[src/rtl/truth_table_sweeper_pkg.sv]
// Shared state encoding and settle-counter sizing for the truth-table sweeper.
package truth_table_sweeper_pkg;
  typedef enum logic [1:0] {
    IDLE = 2'd0,
    HOLD = 2'd1,
    DONE = 2'd2
  } state_e;

  localparam int SETTLE_MAX = 15;
  localparam int CNT_W      = $clog2(SETTLE_MAX + 1);
endpackage

[src/rtl/truth_table_sweeper_sweep_counter.sv]
// Settle counter plus input-vector counter; sample_en fires on the last hold cycle of a row.
// Latency: one row per SETTLE+1 cycles; no backpressure, advance is decided by the parent.
module sweep_counter
  import truth_table_sweeper_pkg::*;
#(
  parameter int N_IN   = 3,
  parameter int SETTLE = 1
) (
  input  logic            clk,
  input  logic            rst_n,
  input  logic            clear,
  input  logic            run,
  input  logic            advance,
  output logic [N_IN-1:0] vec,
  output logic            sample_en,
  output logic            last_row
);
  logic [CNT_W-1:0] cnt_q, cnt_d;
  logic [N_IN-1:0]  vec_q, vec_d;

  assign sample_en = run && (cnt_q == CNT_W'(SETTLE));
  assign last_row  = &vec_q;
  assign vec       = vec_q;

  // A sample without advance (sweep end) freezes both counters.
  always_comb begin
    cnt_d = cnt_q;
    vec_d = vec_q;
    if (clear) begin
      cnt_d = '0;
      vec_d = '0;
    end else if (advance) begin
      cnt_d = '0;
      vec_d = vec_q + N_IN'(1);
    end else if (run && !sample_en) begin
      cnt_d = cnt_q + CNT_W'(1);
    end
  end

  always_ff @(posedge clk or negedge rst_n) begin
    if (!rst_n) begin
      cnt_q <= '0;
      vec_q <= '0;
    end else begin
      cnt_q <= cnt_d;
      vec_q <= vec_d;
    end
  end
endmodule

[src/rtl/truth_table_sweeper.sv]
// Sweeps all input vectors, captures implementation 0 as golden and records the first disagreement.
// Latency: rows*(SETTLE+1) busy cycles then a one-cycle done; start is ignored while not idle.
module truth_table_sweeper
  import truth_table_sweeper_pkg::*;
#(
  parameter int N_IN   = 3,
  parameter int N_IMPL = 3,
  parameter int SETTLE = 1
) (
  input  logic                 clk,
  input  logic                 rst_n,
  input  logic                 start,
  input  logic                 stop_on_mismatch,
  input  logic [N_IMPL-1:0]    y_in,
  output logic [N_IN-1:0]      vec,
  output logic                 busy,
  output logic                 done,
  output logic                 pass,
  output logic [N_IN:0]        minterm_cnt,
  output logic [2**N_IN-1:0]   truth_table,
  output logic [N_IN-1:0]      mismatch_vec,
  output logic [N_IMPL-1:0]    mismatch_mask
);
  localparam int CW = N_IN + 1;

  state_e              state_q, state_d;
  logic                stop_q, stop_d;
  logic                busy_q, busy_d;
  logic                done_q, done_d;
  logic                pass_q, pass_d;
  logic [N_IN:0]       mint_q, mint_d;
  logic [2**N_IN-1:0]  tt_q, tt_d;
  logic [N_IN-1:0]     mvec_q, mvec_d;
  logic [N_IMPL-1:0]   mmask_q, mmask_d;

  logic                sample_en, last_row, clear, run, advance, finish;
  logic [N_IMPL-1:0]   diff;
  logic                mismatch, recorded;

  // Bit 0 of diff is always 0, so a nonzero stored mask doubles as the "already recorded" flag.
  assign diff     = y_in ^ {N_IMPL{y_in[0]}};
  assign mismatch = |diff;
  assign recorded = |mmask_q;

  assign clear   = (state_q == IDLE) && start;
  assign run     = (state_q == HOLD);
  assign finish  = sample_en && (last_row || (mismatch && stop_q));
  assign advance = sample_en && !finish;

  sweep_counter #(.N_IN(N_IN), .SETTLE(SETTLE)) u_cnt (
    .clk       (clk),
    .rst_n     (rst_n),
    .clear     (clear),
    .run       (run),
    .advance   (advance),
    .vec       (vec),
    .sample_en (sample_en),
    .last_row  (last_row)
  );

  always_comb begin
    state_d = state_q;
    stop_d  = stop_q;
    pass_d  = pass_q;
    mint_d  = mint_q;
    tt_d    = tt_q;
    mvec_d  = mvec_q;
    mmask_d = mmask_q;
    case (state_q)
      IDLE: if (start) begin
        state_d = HOLD;
        stop_d  = stop_on_mismatch;
        pass_d  = 1'b0;
        mint_d  = '0;
        tt_d    = '0;
        mvec_d  = '0;
        mmask_d = '0;
      end
      HOLD: if (sample_en) begin
        tt_d[vec] = y_in[0];
        mint_d    = mint_q + CW'(y_in[0]);
        if (mismatch && !recorded) begin
          mvec_d  = vec;
          mmask_d = diff;
        end
        if (finish) begin
          state_d = DONE;
          pass_d  = !(mismatch || recorded);
        end
      end
      DONE:    state_d = IDLE;
      default: state_d = IDLE;
    endcase
    busy_d = (state_d == HOLD);
    done_d = (state_d == DONE);
  end

  always_ff @(posedge clk or negedge rst_n) begin
    if (!rst_n) begin
      state_q <= IDLE;
      stop_q  <= 1'b0;
      busy_q  <= 1'b0;
      done_q  <= 1'b0;
      pass_q  <= 1'b0;
      mint_q  <= '0;
      tt_q    <= '0;
      mvec_q  <= '0;
      mmask_q <= '0;
    end else begin
      state_q <= state_d;
      stop_q  <= stop_d;
      busy_q  <= busy_d;
      done_q  <= done_d;
      pass_q  <= pass_d;
      mint_q  <= mint_d;
      tt_q    <= tt_d;
      mvec_q  <= mvec_d;
      mmask_q <= mmask_d;
    end
  end

  assign busy          = busy_q;
  assign done          = done_q;
  assign pass          = pass_q;
  assign minterm_cnt   = mint_q;
  assign truth_table   = tt_q;
  assign mismatch_vec  = mvec_q;
  assign mismatch_mask = mmask_q;
endmodule

[config.mk]
export PLATFORM = ihp-sg13g2
export DESIGN_NAME = truth_table_sweeper
export DESIGN_NICKNAME = d
export VERILOG_FILES = /design/src/rtl/truth_table_sweeper_pkg.sv /design/src/rtl/truth_table_sweeper_sweep_counter.sv /design/src/rtl/truth_table_sweeper.sv
export SDC_FILE = /design/constraint.sdc
export NUM_CORES = 1
export LEC_CHECK = 0
export ABC_CLOCK_PERIOD_IN_PS = 2500
export BUFFER_PORTS_ARGS = -buffer_cell sg13g2_buf_4
export CAP_MARGIN = 0
export CORE_MARGIN = 17
export CORE_UTILIZATION = 30
export CTS_BUF_LIST = sg13g2_buf_4 sg13g2_buf_8
export CTS_CLUSTER_SIZE = 7
export DETAILED_ROUTE_END_ITERATION = 6
export GPL_ROUTABILITY_DRIVEN = 0
export REMOVE_ABC_BUFFERS = 1
export SYNTH_ARGS = -nofsm -noshare
export SYNTH_HDL_FRONTEND = slang
export SYNTH_HIERARCHICAL = 1
export SYNTH_SLANG_ARGS = --single-unit
[constraint.sdc]
create_clock -name clk -period 2.5 [get_ports clk]
set_clock_uncertainty 0.15 [all_clocks]
set_input_delay 0.5 -clock clk [delete_from_list [all_inputs] [get_ports clk]]
set_output_delay 0.5 -clock clk [all_outputs]
set_load 0.01 [all_outputs]
==> results of run 1 <==
==> registers in the layout, indices dropped and copies added, names as in the netlist, 2 cells and up <==
signal,count
truth_table,8
minterm_cnt,4
u_cnt/cnt_q,4
mismatch_vec,3
u_cnt/vec,3
mismatch_mask,2
==> worst paths after layout <==
check | start | endpoint | slack (ns)
hold / removal | truth_table[3] | truth_table[3] | 0.15
max in group asynchronous | rst_n | state_q[0] | 1.40
setup / recovery | done | mismatch_vec[2] | 0.56
setup reg to reg | done | mismatch_vec[2] | 0.56
min in group asynchronous | rst_n | u_cnt/vec[1] | 0.34
hold reg to reg | truth_table[3] | truth_table[3] | 0.15
==> synth_stat cells, types with 2 or more instances <==
| cell | number | area (µm²) |
|---|---|---|
| a21oi_1 | 10 | 90.72 |
| and2_1 | 7 | 63.50 |
| and3_1 | 2 | 25.40 |
| buf_1 | 3 | 21.77 |
| buf_4 | 2 | 29.03 |
| dfrbpq_1 | 28 | 1372 |
| inv_1 | 8 | 43.55 |
| mux2_1 | 4 | 72.58 |
| nand2_1 | 8 | 58.06 |
| nand2b_1 | 3 | 27.22 |
| nand3_1 | 7 | 63.50 |
| nand4_1 | 4 | 43.55 |
| nor2_1 | 15 | 108.9 |
| nor2b_1 | 6 | 54.43 |
| nor3_1 | 2 | 18.14 |
| nor4_1 | 2 | 21.77 |
| o21ai_1 | 22 | 199.6 |
| or2_1 | 3 | 27.22 |
| xnor2_1 | 4 | 58.06 |
| xor2_1 | 7 | 101.6 |
==> placed cells by master, fill, tap and decap left out, types with 4 or more instances in the layout <==
cell,instances
nand4_1,4
buf_1,12
nor2_1,15
and2_1,7
nor2b_1,6
buf_4,34
nand2_1,8
a21oi_1,10
mux2_1,4
dfrbpq_1,28
xor2_1,7
o21ai_1,22
xnor2_1,4
inv_1,8
nand3_1,7
==> through the flow <==
step	instance area, µm²	setup WS, ns	power [mW]	util [%]	hold WS, ns
6_report	3153	0.5601	1.574	37.33	0.1453
3_3_place_gp	3081	0.6706	1.416	36.47	0.1372
2_1_floorplan	2573	0.6633	1.168	-	0.1451
3_5_place_dp	3081	0.6031	1.422	36.47	0.1385
5_1_grt	3153	0.4025	1.668	37.33	0.1797
4_1_cts	3153	0.5782	1.587	37.33	0.1526
==> logic make-up after synthesis <==
kind of cell | count (synthesis) | share of synthesized area (%)
and+or+nand+nor | 63 | 21.30
AOI/OAI and AO/OA | 35 | 12.66
buffers and inverters | 14 | 3.873
xor gates and xnor gates | 11 | 6.086
muxes | 5 | 3.527
DFF | 28 | 52.28
other | 1 | 0.2766
==> tightest hold or removal path: stages, from the launching register on <==
cell      delay, ns
dfrbpq_1       0.19
o21ai_1        0.04
o21ai_1        0.04
==> cell type report <==
type | count | area, µm²
clock buffer | 5 | 72.58
timing repair buffer | 41 | 508.0
tie | 1 | 7.258
inverter | 9 | 50.80
fill | 543 | 5294
sequential | 28 | 1372
multi-input combinational | 114 | 1143
==> metal layers <==
metal | up-vias | routed length (µm) | share of wire [%]
Metal1 | 639 | - | -
Metal3 | 24 | 2304 | 48
Metal5 | - | 0 | 0
Metal4 | 0 | 136 | 2.9
Metal2 | 524 | 2322 | 49
==> power groups by stage <==
stage / Clock, mW / Combinational (mW) / Sequential, mW
6_report: 0.165 / 0.561 / 0.848
5_1_grt: 0.187 / 0.619 / 0.862
4_1_cts: 0.172 / 0.566 / 0.849
3_5_place_dp: 0 / 0.565 / 0.857
3_3_place_gp: 0 / 0.556 / 0.860
2_1_floorplan: 0 / 0.294 / 0.874
==> run_results.csv, run 1 <==
group,metric,value,unit
cells_and_area,drive_above_1_share,19.70,%
setup_path,critPathTopFamily,"simple AND/OR/NAND/NOR gates",
clock_network,cts.hold.buffers_added,0,
synth,yosysSeqAreaShare,52.28,%
synth,yosys_warnings,4,
placement,port_buffers,29,
setup_path,worst-path-max-fanout,6,
global_routing,grt-ovfl-total,0,
min_path,whs_path_depth,2,
routing,antenna_left,0,
power,power_density,499.1,nW/µm²
die,die_h,127.5,µm
setup_path,path_class,"reg -> reg",
cells_and_area,nNetsFinal,207,
job,maxCapViolCount,0,
die,initial_core_util,31.06,%
cells_and_area,antenna_cells,0,
sta,finalCritPeriodShare,77.59,%
clock_network,cts.path.max_buffers,2,
sta,setup_viol,0,
routing,via_count,1187,
setup_path,cp-start-kind,"flip-flop",
clock_network,clock-sinks,28,
sta,drv_fanout,0,
routing,wl_per_cell,24.05,µm
global_routing,use_metal3,7.270,%
sta,slew_violations,0,
sta,grt_setup_unrepaired,"no",
power,pwr-share-comb,35.6,%
synth,postSynthCellCount,157,
die,die_w,127.5,µm
power,clkPwrFrac,10.5,%
sta,hold_viol_final,0,
clock_network,numCtsBuffers,5,
setup_path,worstPathCellList,"nand2b_1, inv_2, nand2_2, nor4_1, mux2_2, and2_1, nand3_1, mux2_1",
sta,max_slew_margin,81.45,%
routing,drc,0,
clock_network,clock_latency,0.19,ns
routing,first_pass_iters,4,
setup_path,r2r.worst_path.cells,8,
power,irDropWorstVdd,3.841,mV
power,p_leak,346.8,nW
setup_path,worstPathArrival,1.87,ns
synth,netlist_area,2624,µm²
setup_path,cp_slowest_cell,"nor4_1",
sta,period_needed,1.940,ns
status,status,"completed",
global_routing,grt_pass1_vias,1183,
global_routing,grt_usage,4.126,%
global_routing,antenna_found_initial,0,
synth,ys_seq_elements,28,
clock_network,cts_setup_buffers,0,
synth,ys.flop_type,"dfrbpq_1",
sta,fmax,515.5,MHz
power,sequentialPowerShare,53.9,%
power,p_int,1.109,mW
clock_network,htreeDepth,2,
die,row_count,24,
sta,finalSetupTns,0,ns
power,switching_share,29.49,%
setup_path,path_buf_inv,1,
die,ioPinCount,31,
global_routing,grt_max_degree,9,
die,n_tap_cell,0,
min_path,hp-class,"reg -> reg",
routing,via_per_inst,5.995,
die,die_area,16260,µm²
cells_and_area,area_growth,20.19,%
clock_network,clk_pin_slew,0.05,ns
die,core_area,8448,µm²
global_routing,grt_pass1_wl,7.372,mm
clock_network,cts_tree,"done",
power,power.net_switching,464.2,µW
synth,synth.distinct_cells,30,
global_routing,use_metal4,0.1174,%
placement,place_inst,193,
setup_path,crit_path_end_kind,"flip-flop",
setup_path,max_stage_delay,0.38,ns
global_routing,grt_most_used_layer,"Metal2",
cells_and_area,instances_no_fill,198,
sta,tightest_slew,0.4652,ns
setup_path,path_depth,8,
routing,postRouteWirelength,4.762,mm
clock_network,cts_resized,0,
routing,drtIter0Drc,47,
placement,dp_hpwl,3.811,mm
global_routing,use_metal2,9.331,%
synth,syn_avg_cell_area,16.71,µm²
setup_path,required,2.43,ns
clock_network,root_buffer,"buf_4",
Power figures use the tool's default switching activity.
==> inputs of run 2 (changes only) <==
Settings changed: ABC_CLOCK_PERIOD_IN_PS 2500 to 1800.
Clock period 2.5 ns to 1.8 ns, I/O delays scaled along.
==> run_results.csv, run 2 (synthesis results as in run 1) <==
group,metric,value,unit
die,die_h,127.5,µm
cells_and_area,fillers,558,
setup_path,max_stage_delay,0.24,ns
cells_and_area,drive_above_1_share,20.50,%
sta,setup_viol,0,
power,p_total,2.205,mW
die,die_w,127.5,µm
min_path,hp-class,"reg -> reg",
routing,via_count,1196,
die,core_area,8448,µm²
sta,grt_setup_unrepaired,"no",
clock_network,cts_resized,0,
status,status,"completed",
setup_path,crit_path_end_kind,"flip-flop",
setup_path,r2r.worst_path.cells,9,
placement,postPlaceCellArea,3095,µm²
clock_network,root_buffer,"buf_4",
routing,first_pass_iters,6,
setup_path,cp-start-kind,"flip-flop",
global_routing,grt_pass1_wl,8.013,mm
routing,wl_per_cell,24.81,µm
placement,place_inst,195,
clock_network,clk_pin_slew,0.05,ns
die,initial_core_util,31.06,%
sta,finalCritPeriodShare,92.22,%
setup_path,cp_slowest_cell,"dfrbpq_1",
global_routing,antenna_found_initial,0,
cells_and_area,instances_no_fill,200,
placement,port_buffers,29,
placement,dp_hpwl,3.872,mm
clock_network,cts_tree,"done",
clock_network,cts_setup_buffers,0,
power,irDropWorstVdd,2.500,mV
cells_and_area,final_common_cell,"buf_4",
setup_path,worstPathCellList,"nand2b_2, inv_2, nand2_2, nor4_1, buf_1, nand4_1, buf_1, nand2b_1, o21ai_1",
sta,period_needed,1.660,ns
sta,fmax,602.5,MHz
sta,max_slew_margin,89.21,%
setup_path,reg2reg_from,"done",
routing,antenna_left,0,
power,p_leak,341.7,nW
global_routing,grt_max_degree,9,
setup_path,crit_path_end,"truth_table[0]",
routing,drtIter0Drc,72,
clock_network,htreeDepth,2,
setup_path,regToRegSetupSlack,0.14,ns
sta,tightest_slew,0.2706,ns
cells_and_area,nNetsFinal,209,
routing,drc,0,
power,power_density,693.7,nW/µm²
clock_network,clock_latency,0.20,ns
global_routing,grt_usage,4.496,%
global_routing,grt_pass1_vias,1234,
clock_network,clock-sinks,28,
setup_path,worst-path-max-fanout,7,
cells_and_area,design_area,3179,µm²
setup_path,cp_common_cell,"buf_1",
die,row_count,24,
sta,drv_fanout,0,
die,ioPinCount,31,
setup_path,r2r_end,"truth_table[0]",
cells_and_area,largest_reg_flops,8,
setup_path,cp-startpoint,"done",
clock_network,numCtsBuffers,5,
setup_path,required,1.73,ns
setup_path,path_class,"reg -> reg",
routing,via_per_inst,5.980,
routing,postRouteWirelength,4.961,mm
clock_network,cts.hold.buffers_added,0,
job,maxCapViolCount,0,
clock_network,cts.path.max_buffers,2,
cells_and_area,antenna_cells,0,
die,n_tap_cell,0,
setup_path,worstPathArrival,1.59,ns
cells_and_area,final_cell_mix,"buf_4 (34), dfrbpq_1 (28), o21ai_1 (22), nor2_1 (15), buf_1 (14)",
cells_and_area,area_growth,21.16,%
sta,hold_viol_final,0,
sta,slew_violations,0,
global_routing,grt-ovfl-total,0,
die,die_area,16260,µm²
## run 2: changes by cell type in the layout (fill, tap and decap cells not counted), sizes merged
cell  delta
buf      +2
## run 2: worst min-delay path by stage
stage                   startpoint        endpoint  slack, ns  depth (start not counted)
global placement    truth_table[5]  truth_table[5]       0.13                          2
detailed placement  truth_table[1]  truth_table[1]       0.14                          2
floorplan           truth_table[4]  truth_table[4]       0.15                          2
CTS                 truth_table[2]  truth_table[2]       0.15                          2
global route        truth_table[0]  truth_table[0]       0.17                          2
finish              truth_table[2]  truth_table[2]       0.15                          2
## run 2: cell type report
class / instances / area, µm² / share of cell area, %
flip-flops and latches: 28 / 1372 / 43.15
multi-input cells: 114 / 1154 / 36.30
repair buffers: 43 / 522.5 / 16.44
clock buffers: 5 / 72.58 / 2.283
inverters: 9 / 50.80 / 1.598
tie cells: 1 / 7.258 / 0.2283
## run 2: metal layers
| metal | track usage, % | vias to the layer above | wire length [µm] |
|---|---|---|---|
| Metal5 | 0 | - | 0 |
| Metal4 | 0 | 0 | 51 |
| Metal3 | 7.426 | 22 | 2355 |
| Metal2 | 10.94 | 524 | 2554 |
| Metal1 | - | 650 | - |
## run 2: per-stage QoR
stage / setup WS (ns) / hold WS [ns] / setup TNS [ns] / utilization, %
after global routing: 0.002271 / 0.1730 / 0 / 37.63
after CTS: 0.08817 / 0.1530 / 0 / 37.50
after floorplan: -0.03668 / 0.1451 / -0.1100 / -
final: 0.1401 / 0.1464 / 0 / 37.63
after detailed placement: 0.1150 / 0.1395 / 0 / 36.64
after global placement: 0.1833 / 0.1350 / 0 / 36.64
## run 2: report_power, final
group	total, mW	switching [mW]	internal, mW
Combinational	0.789	0.425	0.364
Clock	0.233	0.130	0.103
Sequential	1.18	0.101	1.08
## run 2: worst max-delay path, delay by kind of cell (launching register included)
kind / cells / cell delay [ns]
flip-flops: 1 / 0.24
AO/OA/AOI/OAI: 1 / 0.10
buffers and inverters: 3 / 0.41
AND/OR/NAND/NOR: 5 / 0.65
==> inputs of run 3 (changes only) <==
Settings changed: CELL_PAD_IN_SITES_DETAIL_PLACEMENT set to 0, CELL_PAD_IN_SITES_GLOBAL_PLACEMENT set to 2, PLACE_DENSITY_LB_ADDON set to 0.1.
==> run_results.csv, run 3 (synthesis results as in run 1) <==
group,metric,value,unit
status,status,"completed",
cells_and_area,fin_util,37.71,%
sta,drv_fanout,0,
die,die_area,16260,µm²
clock_network,cts_resized,0,
sta,period_needed,1.590,ns
clock_network,htreeDepth,2,
setup_path,regToRegSetupSlack,0.21,ns
placement,port_buffers,29,
power,irDropWorstVdd,4.280,mV
setup_path,path_class,"reg -> reg",
power,p_int,1.550,mW
die,die_w,127.5,µm
global_routing,antenna_found_initial,0,
die,initial_core_util,31.06,%
setup_path,worstPathArrival,1.52,ns
global_routing,grt-ovfl-total,0,
placement,postPlaceCellArea,3095,µm²
cells_and_area,drive_above_1_share,21.00,%
cells_and_area,nNetsFinal,209,
routing,wl_per_cell,26.70,µm
sta,grt_setup_unrepaired,"no",
global_routing,grt_max_degree,9,
sta,finalSetupTns,0,ns
setup_path,crit_path_end_kind,"flip-flop",
setup_path,worstPathCellList,"nand2b_1, inv_2, nand2_2, nor4_2, buf_1, nand2_1, a21oi_2, nand3_1, xor2_1, nor2_1",
cells_and_area,antenna_cells,0,
clock_network,cts.hold.buffers_added,0,
cells_and_area,fillers,539,
clock_network,clock_latency,0.20,ns
sta,fmax,628.9,MHz
routing,first_pass_iters,4,
setup_path,reg2reg_from,"done",
sta,timing.final.ws_setup,0.2099,ns
placement,dp_hpwl,4.179,mm
global_routing,grt_usage,4.890,%
cells_and_area,final_cell_mix,"buf_4 (34), dfrbpq_1 (28), o21ai_1 (22), nor2_1 (15), buf_1 (13)",
job,maxCapViolCount,0,
power,pwr-share-comb,36.3,%
min_path,hp-start,"truth_table[0]",
clock_network,cts_tree,"done",
power,power_density,696.0,nW/µm²
min_path,whs_path_depth,2,
routing,drc,0,
routing,antenna_left,0,
setup_path,path_buf_inv,2,
routing,postRouteWirelength,5.339,mm
setup_path,cp-start-kind,"flip-flop",
routing,via_count,1188,
min_path,hp-class,"reg -> reg",
cells_and_area,seq_area,1372,µm²
cells_and_area,multiInputGateArea,1159,µm²
power,p_leak,346.5,nW
clock_network,root_buffer,"buf_4",
cells_and_area,instances_no_fill,200,
sta,max_slew_margin,89.79,%
die,n_tap_cell,0,
power,power.net_switching,666.8,µW
power,switching_share,30.07,%
sta,setup_viol,0,
placement,place_inst,195,
setup_path,required,1.73,ns
cells_and_area,largest_reg_flops,8,
clock_network,cts.path.max_buffers,2,
clock_network,numCtsBuffers,5,
sta,hold_viol_final,0,
die,die_h,127.5,µm
clock_network,clk_pin_slew,0.05,ns
clock_network,clock-sinks,28,
routing,drtIter0Drc,45,
cells_and_area,area_growth,21.44,%
die,core_area,8448,µm²
cells_and_area,final_common_cell,"buf_4",
setup_path,critPathTopFamily,"simple AND/OR/NAND/NOR gates",
setup_path,cp_slowest_cell,"dfrbpq_1",
setup_path,worst-path-max-fanout,6,
power,sequentialPowerShare,53.0,%
sta,tightest_slew,0.2561,ns
routing,via_per_inst,5.940,
die,row_count,24,
setup_path,max_stage_delay,0.24,ns
die,ioPinCount,31,
clock_network,cts_setup_buffers,0,
sta,slew_violations,0,
placement,dp_slack,0.06568,ns
min_path,min_to,"truth_table[0]",
global_routing,grt_pass1_wl,8.481,mm
setup_path,r2r.worst_path.cells,10,
power,clkPwrFrac,10.7,%
cells_and_area,design_area,3186,µm²
global_routing,grt_pass1_vias,1249,
setup_path,r2r_end,"u_cnt/vec[2]",
sta,finalCritPeriodShare,88.34,%
==> run 3: changes by cell type in the layout (fill, tap and decap cells not counted) <==
cell	previous run	this run
buf_1	14	13
buf_2	0	1
nand2b_1	2	3
nand2b_2	1	0
nor4_1	2	1
nor4_2	0	1
==> run 3: per-layer routing <==
metal | wire length, µm | track usage, % | vias up
Metal2 | 2963 | 12.32 | 540
Metal3 | 2348 | 7.761 | 6
Metal4 | 26 | 0 | 0
Metal5 | 0 | 0 | -
Metal1 | - | - | 642
==> run 3: metrics by stage <==
step	hold slack, ns	power (mW)
3_5_place_dp	0.1398	1.999
4_1_cts	0.1548	2.239
2_1_floorplan	0.1451	1.622
6_report	0.1472	2.218
3_3_place_gp	0.1322	1.993
5_1_grt	0.1710	2.375
==> run 3: area by class of cell <==
type | count | area share, %
timing repair buffer | 43 | 16.46
sequential | 28 | 43.05
inverter | 9 | 1.595
multi-input combinational | 114 | 36.39
tie | 1 | 0.2278
clock buffer | 5 | 2.278
==> run 3: worst max-delay path by stage <==
| stage | from | end | slack (ns) | depth (start not counted) |
|---|---|---|---|---|
| after detailed placement | done | u_cnt/vec[2] | 0.07 | 10 |
| after global routing | done | truth_table[0] | 0.05 | 9 |
| after global placement | done | u_cnt/vec[2] | 0.15 | 10 |
| after CTS | done | u_cnt/vec[2] | 0.04 | 10 |
| final | done | u_cnt/vec[2] | 0.21 | 10 |
| after floorplan | done | mismatch_vec[0] | -0.04 | 8 |
==> run 3: power by group through the flow <==
stage	clock [mW]	sequential, mW	combinational, mW
after floorplan	0	1.21	0.408
after global placement	0	1.19	0.806
after CTS	0.250	1.18	0.812
after detailed placement	0	1.19	0.810
after global routing	0.275	1.20	0.905
final	0.238	1.18	0.804
==> run 3: worst min-delay path: cells and delay by family (launching register included) <==
kind,cells,cell delay [ns]
flip-flops,1,0.19
AO/OA/AOI/OAI,2,0.08
